==> config.mk <==
export PLATFORM = ihp-sg13g2
export DESIGN_NAME = buf_idx_alloc
export DESIGN_NICKNAME = d
export VERILOG_FILES = /design/src/rtl/buf_idx_alloc.sv
export SDC_FILE = /design/constraint.sdc
export NUM_CORES = 1
export LEC_CHECK = 0
export BUFFER_PORTS_ARGS = -buffer_cell sg13g2_buf_2
export CORE_UTILIZATION = 40
export DETAILED_ROUTE_END_ITERATION = 12
export PLACE_DENSITY = 0.7
export SYNTH_ARGS = -nofsm -noshare
export SYNTH_HDL_FRONTEND = slang
export SYNTH_SLANG_ARGS = --single-unit
==> constraint.sdc <==
create_clock -name clk -period 3.7 [get_ports clk]
set_clock_uncertainty 0.05 [all_clocks]
set_input_delay 0.555 -clock clk [delete_from_list [all_inputs] [get_ports clk]]
set_output_delay 0.555 -clock clk [all_outputs]
set_load 0.01 [all_outputs]
==> src/rtl/buf_idx_alloc.sv <==
// Shared-buffer slot allocator: a circular free list of slot indices handed out to
// input channels, with per-channel quotas and double-free rejection on release.
module buf_idx_alloc #(
    parameter int DEPTH  = 3,
    parameter int PTR_SZ = 2,
    parameter int NUM_CH = 2,
    parameter int CH_SZ  = 1,
    parameter int QUOTA  = 3
) (
    input  logic                         clk,
    input  logic                         rst,
    input  logic                         alloc_req,
    input  logic [CH_SZ-1:0]             alloc_ch,
    output logic                         alloc_gnt,
    output logic [PTR_SZ-1:0]            alloc_idx,
    input  logic                         free_req,
    input  logic [CH_SZ-1:0]             free_ch,
    input  logic [PTR_SZ-1:0]            free_idx,
    output logic                         free_err,
    output logic [PTR_SZ:0]              free_cnt,
    output logic [NUM_CH*(PTR_SZ+1)-1:0] ch_cnt,
    output logic                         init_done
);

    localparam int SLOTS = 1 << PTR_SZ;
    localparam logic [PTR_SZ:0] DEPTH_CNT = (PTR_SZ+1)'(DEPTH);

    typedef enum logic {S_INIT, S_READY} state_t;

    state_t              state_reg, state_next;
    logic [PTR_SZ-1:0]   k_reg, k_next;
    logic [PTR_SZ-1:0]   rd_ptr_reg, rd_ptr_next;
    logic [PTR_SZ-1:0]   wr_ptr_reg, wr_ptr_next;
    logic [PTR_SZ:0]     free_cnt_reg, free_cnt_next;
    logic [PTR_SZ:0]     ch_cnt_reg  [NUM_CH];
    logic [PTR_SZ:0]     ch_cnt_next [NUM_CH];
    logic [SLOTS-1:0]    in_use_reg, in_use_next;
    logic                gnt_reg, gnt_next;
    logic [PTR_SZ-1:0]   idx_reg, idx_next;
    logic                err_reg, err_next;
    logic                done_reg, done_next;

    logic [PTR_SZ-1:0]   list_mem [DEPTH];
    logic                list_we;
    logic [PTR_SZ-1:0]   list_waddr, list_wdata;
    logic [PTR_SZ-1:0]   head;
    logic                alloc_ok, free_ok;

    // Pointers wrap at DEPTH, which need not be a power of two.
    function automatic logic [PTR_SZ-1:0] ptr_inc(input logic [PTR_SZ-1:0] p);
        return (int'(p) == DEPTH - 1) ? '0 : p + 1'b1;
    endfunction

    assign head = list_mem[rd_ptr_reg];

    // Both decisions look only at pre-edge state, so a same-cycle release never
    // bypasses an empty list or a full quota.
    assign alloc_ok = alloc_req && (free_cnt_reg != '0) && (int'(alloc_ch) < NUM_CH)
                      && (int'(ch_cnt_reg[alloc_ch]) < QUOTA);
    assign free_ok  = free_req && (int'(free_ch) < NUM_CH) && (int'(free_idx) < DEPTH)
                      && in_use_reg[free_idx] && (ch_cnt_reg[free_ch] != '0);

    always_comb begin
        state_next    = state_reg;
        k_next        = k_reg;
        rd_ptr_next   = rd_ptr_reg;
        wr_ptr_next   = wr_ptr_reg;
        free_cnt_next = free_cnt_reg;
        in_use_next   = in_use_reg;
        for (int i = 0; i < NUM_CH; i++) ch_cnt_next[i] = ch_cnt_reg[i];
        gnt_next      = 1'b0;
        idx_next      = idx_reg;
        err_next      = 1'b0;
        done_next     = done_reg;
        list_we       = 1'b0;
        list_waddr    = k_reg;
        list_wdata    = k_reg;
        case (state_reg)
            S_INIT: begin
                list_we  = 1'b1;
                err_next = free_req;
                if (int'(k_reg) == DEPTH - 1) begin
                    state_next    = S_READY;
                    free_cnt_next = DEPTH_CNT;
                    wr_ptr_next   = '0;
                    done_next     = 1'b1;
                end else begin
                    k_next = k_reg + 1'b1;
                end
            end
            S_READY: begin
                gnt_next = alloc_ok;
                err_next = free_req && !free_ok;
                if (alloc_ok) begin
                    idx_next              = head;
                    rd_ptr_next           = ptr_inc(rd_ptr_reg);
                    in_use_next[head]     = 1'b1;
                    ch_cnt_next[alloc_ch] = ch_cnt_next[alloc_ch] + 1'b1;
                end
                if (free_ok) begin
                    list_we               = 1'b1;
                    list_waddr            = wr_ptr_reg;
                    list_wdata            = free_idx;
                    wr_ptr_next           = ptr_inc(wr_ptr_reg);
                    in_use_next[free_idx] = 1'b0;
                    ch_cnt_next[free_ch]  = ch_cnt_next[free_ch] - 1'b1;
                end
                if (alloc_ok && !free_ok)
                    free_cnt_next = free_cnt_reg - 1'b1;
                else if (free_ok && !alloc_ok)
                    free_cnt_next = free_cnt_reg + 1'b1;
            end
            default: state_next = S_INIT;
        endcase
    end

    always_ff @(posedge clk or posedge rst) begin
        if (rst) begin
            state_reg    <= S_INIT;
            k_reg        <= '0;
            rd_ptr_reg   <= '0;
            wr_ptr_reg   <= '0;
            free_cnt_reg <= '0;
            in_use_reg   <= '0;
            for (int i = 0; i < NUM_CH; i++) ch_cnt_reg[i] <= '0;
            gnt_reg      <= 1'b0;
            idx_reg      <= '0;
            err_reg      <= 1'b0;
            done_reg     <= 1'b0;
        end else begin
            state_reg    <= state_next;
            k_reg        <= k_next;
            rd_ptr_reg   <= rd_ptr_next;
            wr_ptr_reg   <= wr_ptr_next;
            free_cnt_reg <= free_cnt_next;
            in_use_reg   <= in_use_next;
            for (int i = 0; i < NUM_CH; i++) ch_cnt_reg[i] <= ch_cnt_next[i];
            gnt_reg      <= gnt_next;
            idx_reg      <= idx_next;
            err_reg      <= err_next;
            done_reg     <= done_next;
        end
    end

    // Free-list storage carries no reset; INIT rewrites every entry.
    always_ff @(posedge clk) begin
        if (list_we) list_mem[list_waddr] <= list_wdata;
    end

    generate
        for (genvar gi = 0; gi < NUM_CH; gi++) begin : g_ch_cnt
            assign ch_cnt[gi*(PTR_SZ+1) +: PTR_SZ+1] = ch_cnt_reg[gi];
        end
    endgenerate

    assign alloc_gnt = gnt_reg;
    assign alloc_idx = idx_reg;
    assign free_err  = err_reg;
    assign free_cnt  = free_cnt_reg;
    assign init_done = done_reg;

endmodule
==> results of run 1 <==
-- metal layers --
layer	vias to the layer above	share of wire, %	global-route usage, %	wire length (um)
Metal2	573	51	12.2	2470
Metal3	18	47	8.03	2260
Metal5	-	0	0	0
Metal1	734	-	-	-
Metal4	0	1.5	0	71
-- synth_stat cells, types with 2 or more instances --
master,n,area [sq um]
a21o_1,6,76.2
a21oi_1,12,109
a22oi_1,3,32.5
and2_1,3,27.2
and3_1,4,50.8
and4_1,2,29.0
buf_1,3,21.8
buf_4,2,29.0
dfrbpq_1,30,1470
inv_1,11,59.9
mux2_1,8,145
mux2_2,2,39.9
nand2_1,19,138
nand2b_1,3,27.2
nand3_1,9,81.6
nand3b_1,4,50.8
nor2_1,14,102
nor2b_1,10,90.7
nor3_1,7,63.5
o21ai_1,17,154
or2_1,3,27.2
or3_1,3,38.1
xnor2_1,5,72.6
-- through the flow --
step           total power [W]  worst slack [ns]
6_report               0.00113              1.96
5_1_grt                0.00121              1.89
3_5_place_dp          0.000974              1.73
4_1_cts                0.00114              1.97
3_3_place_gp          0.000968              1.78
2_1_floorplan         0.000882              1.94
-- critical path, cell delays in order --
cell	delay, ns
buf_2	0.08
nor2b_1	0.08
a221oi_1	0.34
and3_1	0.31
nand3b_1	0.18
mux2_1	0.17
nor2b_1	0.08
-- final timing paths --
check,depth (start not counted),slack [ns],from,to
min in group asynchronous,2,0.57,rst,alloc_idx[0]
max,7,1.96,free_ch,list_mem[2][0]
min,2,0.23,alloc_idx[1],alloc_idx[1]
min reg2reg,2,0.23,alloc_idx[1],alloc_idx[1]
max reg2reg,6,2.13,ch_cnt[3],list_mem[2][0]
max in group asynchronous,4,2.48,rst,ch_cnt[2]
-- cells by family after synthesis --
kind of cell	Yosys count	share of synthesized area [%]
AND/OR/NAND/NOR	83	25.0
AO/OA/AOI/OAI	39	12.9
flip-flops	30	49.1
buffers and inverters	16	3.70
multiplexers	10	6.18
XOR/XNOR	6	2.91
other	1	0.242
-- final cells by class --
cell class | instances | area (sq um)
fill | 445 | 3770
sequential | 30 | 1470
multi-input combinational | 138 | 1410
timing repair buffer | 30 | 256
clock buffer | 9 | 131
inverter | 11 | 59.9
tie | 6 | 43.5
clock inverter | 2 | 10.9
-- report_power, final --
group | internal (W) | switching, W
logic | 0.000164 | 0.000158
clock network | 0.0000902 | 0.0000753
registers | 0.000588 | 0.0000551
==> results_dict.tcl, run 1 <==
set metrics [dict create \
    fin_tns_setup_ns 0 \
    ir_drop_mv 1.60 \
    ios 22 \
    cts_tree "done" \
    die_h_um 122 \
    antennaDiodeCount 0 \
    syn_to_final_growth_pct 12.8 \
    dpl_cell_area_sq_mm 0.00324 \
    viasPerCell 5.86 \
    fin_area_sq_mm 0.00338 \
    synth_area_sq_mm 0.00299 \
    grt_pass1_wl_mm 7.79 \
    p_leak_nw 247 \
    synth.yosys.warnings 1 \
    tightestPinTransition_ns 0.369 \
    power.density_mw_per_mm2 335 \
    layoutNonFillerInstCount 226 \
    drive_above_1_share_pct 14.6 \
    place_hpwl_mm 3.69 \
    critical_path.max_fanout 8 \
    layout_min_cycle_time_ns 1.74 \
    cp-start-kind "input port" \
    cts_hold_buf 0 \
    max-slew-margin-rel_pct 85.3 \
    die_x_um 122 \
    arrival_ns 1.78 \
    syn_avg_cell_area_sq_um 16.2 \
    outcome "complete, no violations" \
    layout_commonest_cell "dfrbpq_1" \
    clk_pin_slew_ns 0.04 \
    vias 1325 \
    antenna_found_initial 0 \
    cts.sinks 30 \
    grt_max_degree 9 \
    min_period_over_period_pct 47.0 \
    globalplace.congestion 0.447 \
    cp-end-kind "flop" \
    min_path_type "flop to flop" \
    final_cell_mix "30 x dfrbpq_1, 21 x buf_2, 19 x nand2_1" \
    avgRoutedWirePerCell_um 21.2 \
    start_util_pct 41.9 \
    crit_type "input port to flop" \
    drv_cap 0 \
    drt_iter0_drc 52 \
    cp.required_ns 3.75 \
    synth_cells 185 \
    grt.overflow.total 0 \
    taps 0 \
    htreeDepth 3 \
    fanout_violations 0 \
    synth_cell_type_count 28 \
    grt_pass1_vias 1345 \
    cts_buffers 9 \
    finalSetupViolCount 0 \
    io_buffer_count 21 \
    core_sq_mm 0.00715 \
    grt_usage_pct 4.93 \
    drt_wl_total_mm 4.80 \
    timing.fmax_mhz 575 \
    finalHoldViolCount 0 \
    synth-seq-cells 30 \
    clk_latency_ns 0.22 \
    dp.cells 215 \
    cts.path.max_buffers 2 \
    fin_util_pct 47.3 \
    maxSlewViolCount 0 \
    ant_nets 0 \
    route.detailed.drc 0 \
    clock-root-buffer "buf_4" \
    dr.pass1.iters 4 \
    grt_setup_unrepaired "no" \
    ys_dominant_reg_cell "dfrbpq_1" \
    dieArea_sq_mm 0.0148 \
    ys_seq_area_share_pct 49.1 \
    fin_hold_ws_ns 0.232 \
    cts_setup_buffers 0 \
    ctsResizeCount 0 \
    final_nets 234 \
    num_rows 22 \
]
Note: power is estimated with default switching activity, not from simulation.
==> run 2: changes to the inputs <==
==> constraint.sdc (replaced) <==
create_clock -name clk -period 1.7 [get_ports clk]
set_clock_uncertainty 0.05 [all_clocks]
set_input_delay 0.255 -clock clk [delete_from_list [all_inputs] [get_ports clk]]
set_output_delay 0.255 -clock clk [all_outputs]
set_load 0.01 [all_outputs]
==> run 2 against run 1 <==
Against the previous run:
- flip-flop and latch count is the same
- die area did not move
- global-route usage is essentially flat
- critical endpoint unchanged
- largest cell class unchanged
- highest routed layer unchanged
==> results_dict.tcl, run 2 (synthesis results as in run 1) <==
set metrics [dict create \
    outcome "complete, no violations" \
    avgRoutedWirePerCell_um 21.6 \
    cp-start-kind "flop" \
    final_cell_mix "30 x dfrbpq_1, 21 x buf_2, 19 x nand2_1" \
    fin_tns_setup_ns 0 \
    dr.pass1.iters 4 \
    dr.max_layer_used "Metal4" \
    antenna_found_initial 0 \
    fanout_violations 0 \
    cp.required_ns 1.75 \
    taps 0 \
    r2r_start "ch_cnt[3]" \
    min_period_over_period_pct 82.9 \
    setup_slack_ns 0.291 \
    crit_slowest_cell "a221oi_1" \
    min_path_type "input port to flop" \
    route.metal3.wl_mm 2.27 \
    clk_pin_slew_ns 0.04 \
    globalplace.congestion 0.448 \
    critPathMaxStageDelay_ns 0.26 \
    critPathLaunch "ch_cnt[3]" \
    arrival_ns 1.46 \
    power.density_mw_per_mm2 729 \
    grt_pass1_vias 1352 \
    maxSlewViolCount 0 \
    final_nets 237 \
    grt_pass1_wl_mm 7.80 \
    critical_path.max_fanout 6 \
    num_rows 22 \
    dp_slack_ns 0.182 \
    grt_usage_pct 4.95 \
    tightestPinTransition_ns 0.288 \
    wl_metal2_mm 2.65 \
    route.detailed.drc 0 \
    antennaDiodeCount 0 \
    holdPathStages 3 \
    layout_min_cycle_time_ns 1.41 \
    core_sq_mm 0.00715 \
    place_hpwl_mm 3.76 \
    vias 1340 \
    viasPerCell 5.85 \
    clock-root-buffer "buf_4" \
    min_from "free_req" \
    max-slew-margin-rel_pct 88.5 \
    dieArea_sq_mm 0.0148 \
    cp-end-kind "flop" \
    cts.sinks 30 \
    ant_nets 0 \
    p_leak_nw 247 \
    ctsResizeCount 0 \
    ios 22 \
    drt_iter0_drc 39 \
    drv_cap 0 \
    htreeDepth 3 \
    reg2regPathDepth 6 \
    finalSetupViolCount 0 \
    drive_above_1_share_pct 14.4 \
    cts.path.max_buffers 2 \
    path_cells "nor2_1 > a221oi_1 > and3_1 > nand3b_1 > mux2_1 > nor2b_1" \
    ir_drop_mv 4.61 \
    layout_commonest_cell "dfrbpq_1" \
    cts_tree "done" \
    die_x_um 122 \
    clk_latency_ns 0.22 \
    grt.overflow.total 0 \
    drt_wl_total_mm 4.94 \
    grt_max_degree 9 \
    crit_type "flop to flop" \
    start_util_pct 41.9 \
    cts_setup_buffers 0 \
    finalHoldViolCount 0 \
    grt_setup_unrepaired "no" \
    cts_hold_buf 0 \
    cts_buffers 9 \
    syn_to_final_growth_pct 13.5 \
    die_h_um 122 \
    io_buffer_count 21 \
    timing.fmax_mhz 710 \
    dr_wl_metal4_um 15 \
]
run 2: changes by cell type in the layout (fill, tap and decap cells not counted):
cell,before,now
buf_1,9,12
run 2: critical path, delay by kind of cell, from the launching register on:
kind,cells,cell delay (ns)
AND/OR/NAND/NOR,4,0.57
flip-flops,1,0.25
multiplexers,1,0.16
AO/OA/AOI/OAI,1,0.26
run 2: layer usage:
| metal | GRT usage (%) | vias to the layer above |
|---|---|---|
| Metal3 | 8.18 | 5 |
| Metal2 | 12.1 | 589 |
| Metal4 | 0 | 0 |
| Metal1 | - | 746 |
| Metal5 | 0 | - |
run 2: worst paths after layout:
check                                 end  slack (ns)
max                        list_mem[2][0]        0.29
min                              free_err        0.17
max reg2reg                list_mem[2][0]        0.29
min reg2reg                 in_use_reg[2]        0.24
max in group asynchronous        free_err        0.99
min in group asynchronous   in_use_reg[2]        0.35
run 2: through the flow:
step	std cells	total power [W]	hold WS (ns)	utilization (%)	area (sq um)
2_1_floorplan	190	0.00192	0.209	-	3030
3_3_place_gp	218	0.00211	0.222	45.6	3260
3_5_place_dp	218	0.00212	0.229	45.6	3260
4_1_cts	229	0.00249	0.159	47.6	3400
5_1_grt	229	0.00263	0.161	47.6	3400
6_report	229	0.00248	0.167	47.6	3400
run 2: area by class of cell:
class,count,area (sq um)
multi-input combinational,138,1410
clock buffer,9,131
sequential,30,1470
clock inverter,2,10.9
tie,6,43.5
inverter,11,59.9
fill,441,3750
timing repair buffer,33,278
run 2: where the power goes:
part	internal [W]	total (W)	switching, W
Combinational	0.000361	0.000709	0.000348
Clock	0.000196	0.000367	0.000170
Sequential	0.00128	0.00140	0.000123
Total	0.00184	0.00248	0.000641
==> run 3: changes to the inputs <==
==> constraint.sdc (replaced) <==
create_clock -name clk -period 1.4 [get_ports clk]
set_clock_uncertainty 0.05 [all_clocks]
set_input_delay 0.21 -clock clk [delete_from_list [all_inputs] [get_ports clk]]
set_output_delay 0.21 -clock clk [all_outputs]
set_load 0.01 [all_outputs]
==> run 3 against run 2 <==
Against the previous run:
- routed wire length decreased by 0.14%
- largest power group unchanged
- critical path type unchanged
- via count increased by 3.1%
- largest cell class unchanged
- cell count increased by 5.7%
- critical path depth increased by 1
- worst setup slack got worse by 0.18 ns
==> results_dict.tcl, run 3 (synthesis results as in run 1) <==
set metrics [dict create \
    drt_wl_total_mm 4.93 \
    dieArea_sq_mm 0.0148 \
    htreeDepth 3 \
    route.detailed.drc 0 \
    reg2regPathDepth 7 \
    drt_iter0_drc 48 \
    cp-end-kind "flop" \
    power.density_mw_per_mm2 882 \
    ios 22 \
    max-slew-margin-rel_pct 88.4 \
    dr.pass1.iters 4 \
    layout_min_cycle_time_ns 1.29 \
    route.metal3.wl_mm 2.12 \
    num_rows 22 \
    outcome "complete, no violations" \
    min_from "free_req" \
    antenna_found_initial 0 \
    total_power_w 0.00309 \
    r2r_slack_ns 0.11 \
    maxSlewViolCount 0 \
    io_buffer_count 21 \
    dr_wl_metal4_um 73 \
    min_path_type "input port to flop" \
    layout_commonest_cell "dfrbpq_1" \
    cts_buffers 9 \
    finalSetupViolCount 0 \
    viasPerCell 5.71 \
    globalplace.congestion 0.452 \
    holdPathStages 3 \
    ir_drop_mv 5.95 \
    clk_latency_ns 0.22 \
    min_to "free_err" \
    cp.required_ns 1.45 \
    fin_hold_ws_ns 0.110 \
    timing.fmax_mhz 777 \
    finalHoldViolCount 0 \
    grt.overflow.total 0 \
    fanout_violations 0 \
    power.internal_w 0.00230 \
    power.share.combinational_pct 29.3 \
    p_leak_nw 246 \
    drv_cap 0 \
    final_cell_mix "27 x dfrbpq_1, 24 x buf_1, 22 x buf_2" \
    grt_pass1_wl_mm 8.27 \
    crit_type "flop to flop" \
    regToRegEndpoint "list_mem[2][0]" \
    place_hpwl_mm 3.81 \
    grt_pass1_vias 1421 \
    antennaDiodeCount 0 \
    avgRoutedWirePerCell_um 20.4 \
    syn_to_final_growth_pct 17.0 \
    cp-start-kind "flop" \
    cts.sinks 30 \
    grt_max_degree 9 \
    core_sq_mm 0.00715 \
    r2r_start "ch_cnt[0]" \
    clk_pin_slew_ns 0.04 \
    clock-root-buffer "buf_4" \
    wl_metal2_mm 2.73 \
    p_sw_w 0.000792 \
    grt_usage_pct 5.02 \
    die_h_um 122 \
    die_x_um 122 \
    critical_path.max_fanout 6 \
    ant_nets 0 \
    drive_above_1_share_pct 16.1 \
    cts.path.max_buffers 2 \
    tightestPinTransition_ns 0.290 \
    arrival_ns 1.33 \
    swShare_pct 25.6 \
    p_seq_share_pct 54.7 \
    final_nets 245 \
    min_period_over_period_pct 92.0 \
    taps 0 \
    vias 1382 \
    clkPwrFrac_pct 16.0 \
    dr.max_layer_used "Metal4" \
    start_util_pct 41.9 \
    cts_tree "done" \
]
==> run 3: cell types whose count changed in the layout (fill, tap and decap cells not counted), sizes merged <==
cell and delta:
buf +13
==> run 3: how the worst max path moves through the flow <==
stage,from,end,slack (ns),cells past startpoint
3_3_place_gp,free_idx[0],free_cnt[2],0.03,8
5_1_grt,ch_cnt[0],free_cnt[2],-0.02,8
6_report,ch_cnt[0],list_mem[2][0],0.11,7
4_1_cts,ch_cnt[4],list_mem[2][0],0.07,6
3_5_place_dp,free_ch,list_mem[2][0],0.001,7
2_1_floorplan,ch_cnt[3],list_mem[0][0],0.0002,6
==> run 3: power groups by stage <==
| stage | logic [W] | registers (W) | clock network [W] |
|---|---|---|---|
| after detailed placement | 0.000903 | 0.00171 | 0 |
| after floorplan | 0.000620 | 0.00172 | 0 |
| after CTS | 0.000908 | 0.00169 | 0.000508 |
| after global placement | 0.000897 | 0.00170 | 0 |
| after global routing | 0.00102 | 0.00172 | 0.000553 |
| final | 0.000905 | 0.00169 | 0.000496 |
==> run 3: worst max-delay path, cell delays in order (launching register included) <==
cell,delay [ns]
dfrbpq_2,0.22
nor2_1,0.06
a221oi_1,0.15
buf_2,0.12
and3_2,0.18
nand3b_1,0.14
mux2_1,0.17
nor2b_1,0.09
==> run 3: final cells by class <==
cell class,instances,area [sq um]
Clock buffer,14,167
Inverter,11,59.9
Fill cell,413,3640
Sequential cell,30,1480
Clock inverter,2,10.9
Tie cell,6,43.5
Multi-Input combinational cell,138,1410
Timing Repair Buffer,41,337
==> run 3: repair_timing <==
action                     in CTS  in global routing
hold buffers                    0                  0
setup endpoints to repair       0                  5
setup buffers                   0                  1
resized for setup               0                  2
==> run 3: metal layers <==
layer	vias to the layer above	track usage [%]
Metal5	-	0
Metal4	0	0
Metal3	29	7.61
Metal2	588	13.2
Metal1	765	-
==> run 3: through the flow <==
stage	util, %	setup TNS, ns	area [sq um]	setup slack (ns)	std cells
finish	49.0	0	3500	0.112	242
global route	49.0	-0.0469	3500	-0.0242	242
CTS	48.9	0	3490	0.0706	241
detailed placement	46.4	0	3310	0.00127	225
global placement	46.4	0	3310	0.0267	225
floorplan	-	0	3040	0.000211	190
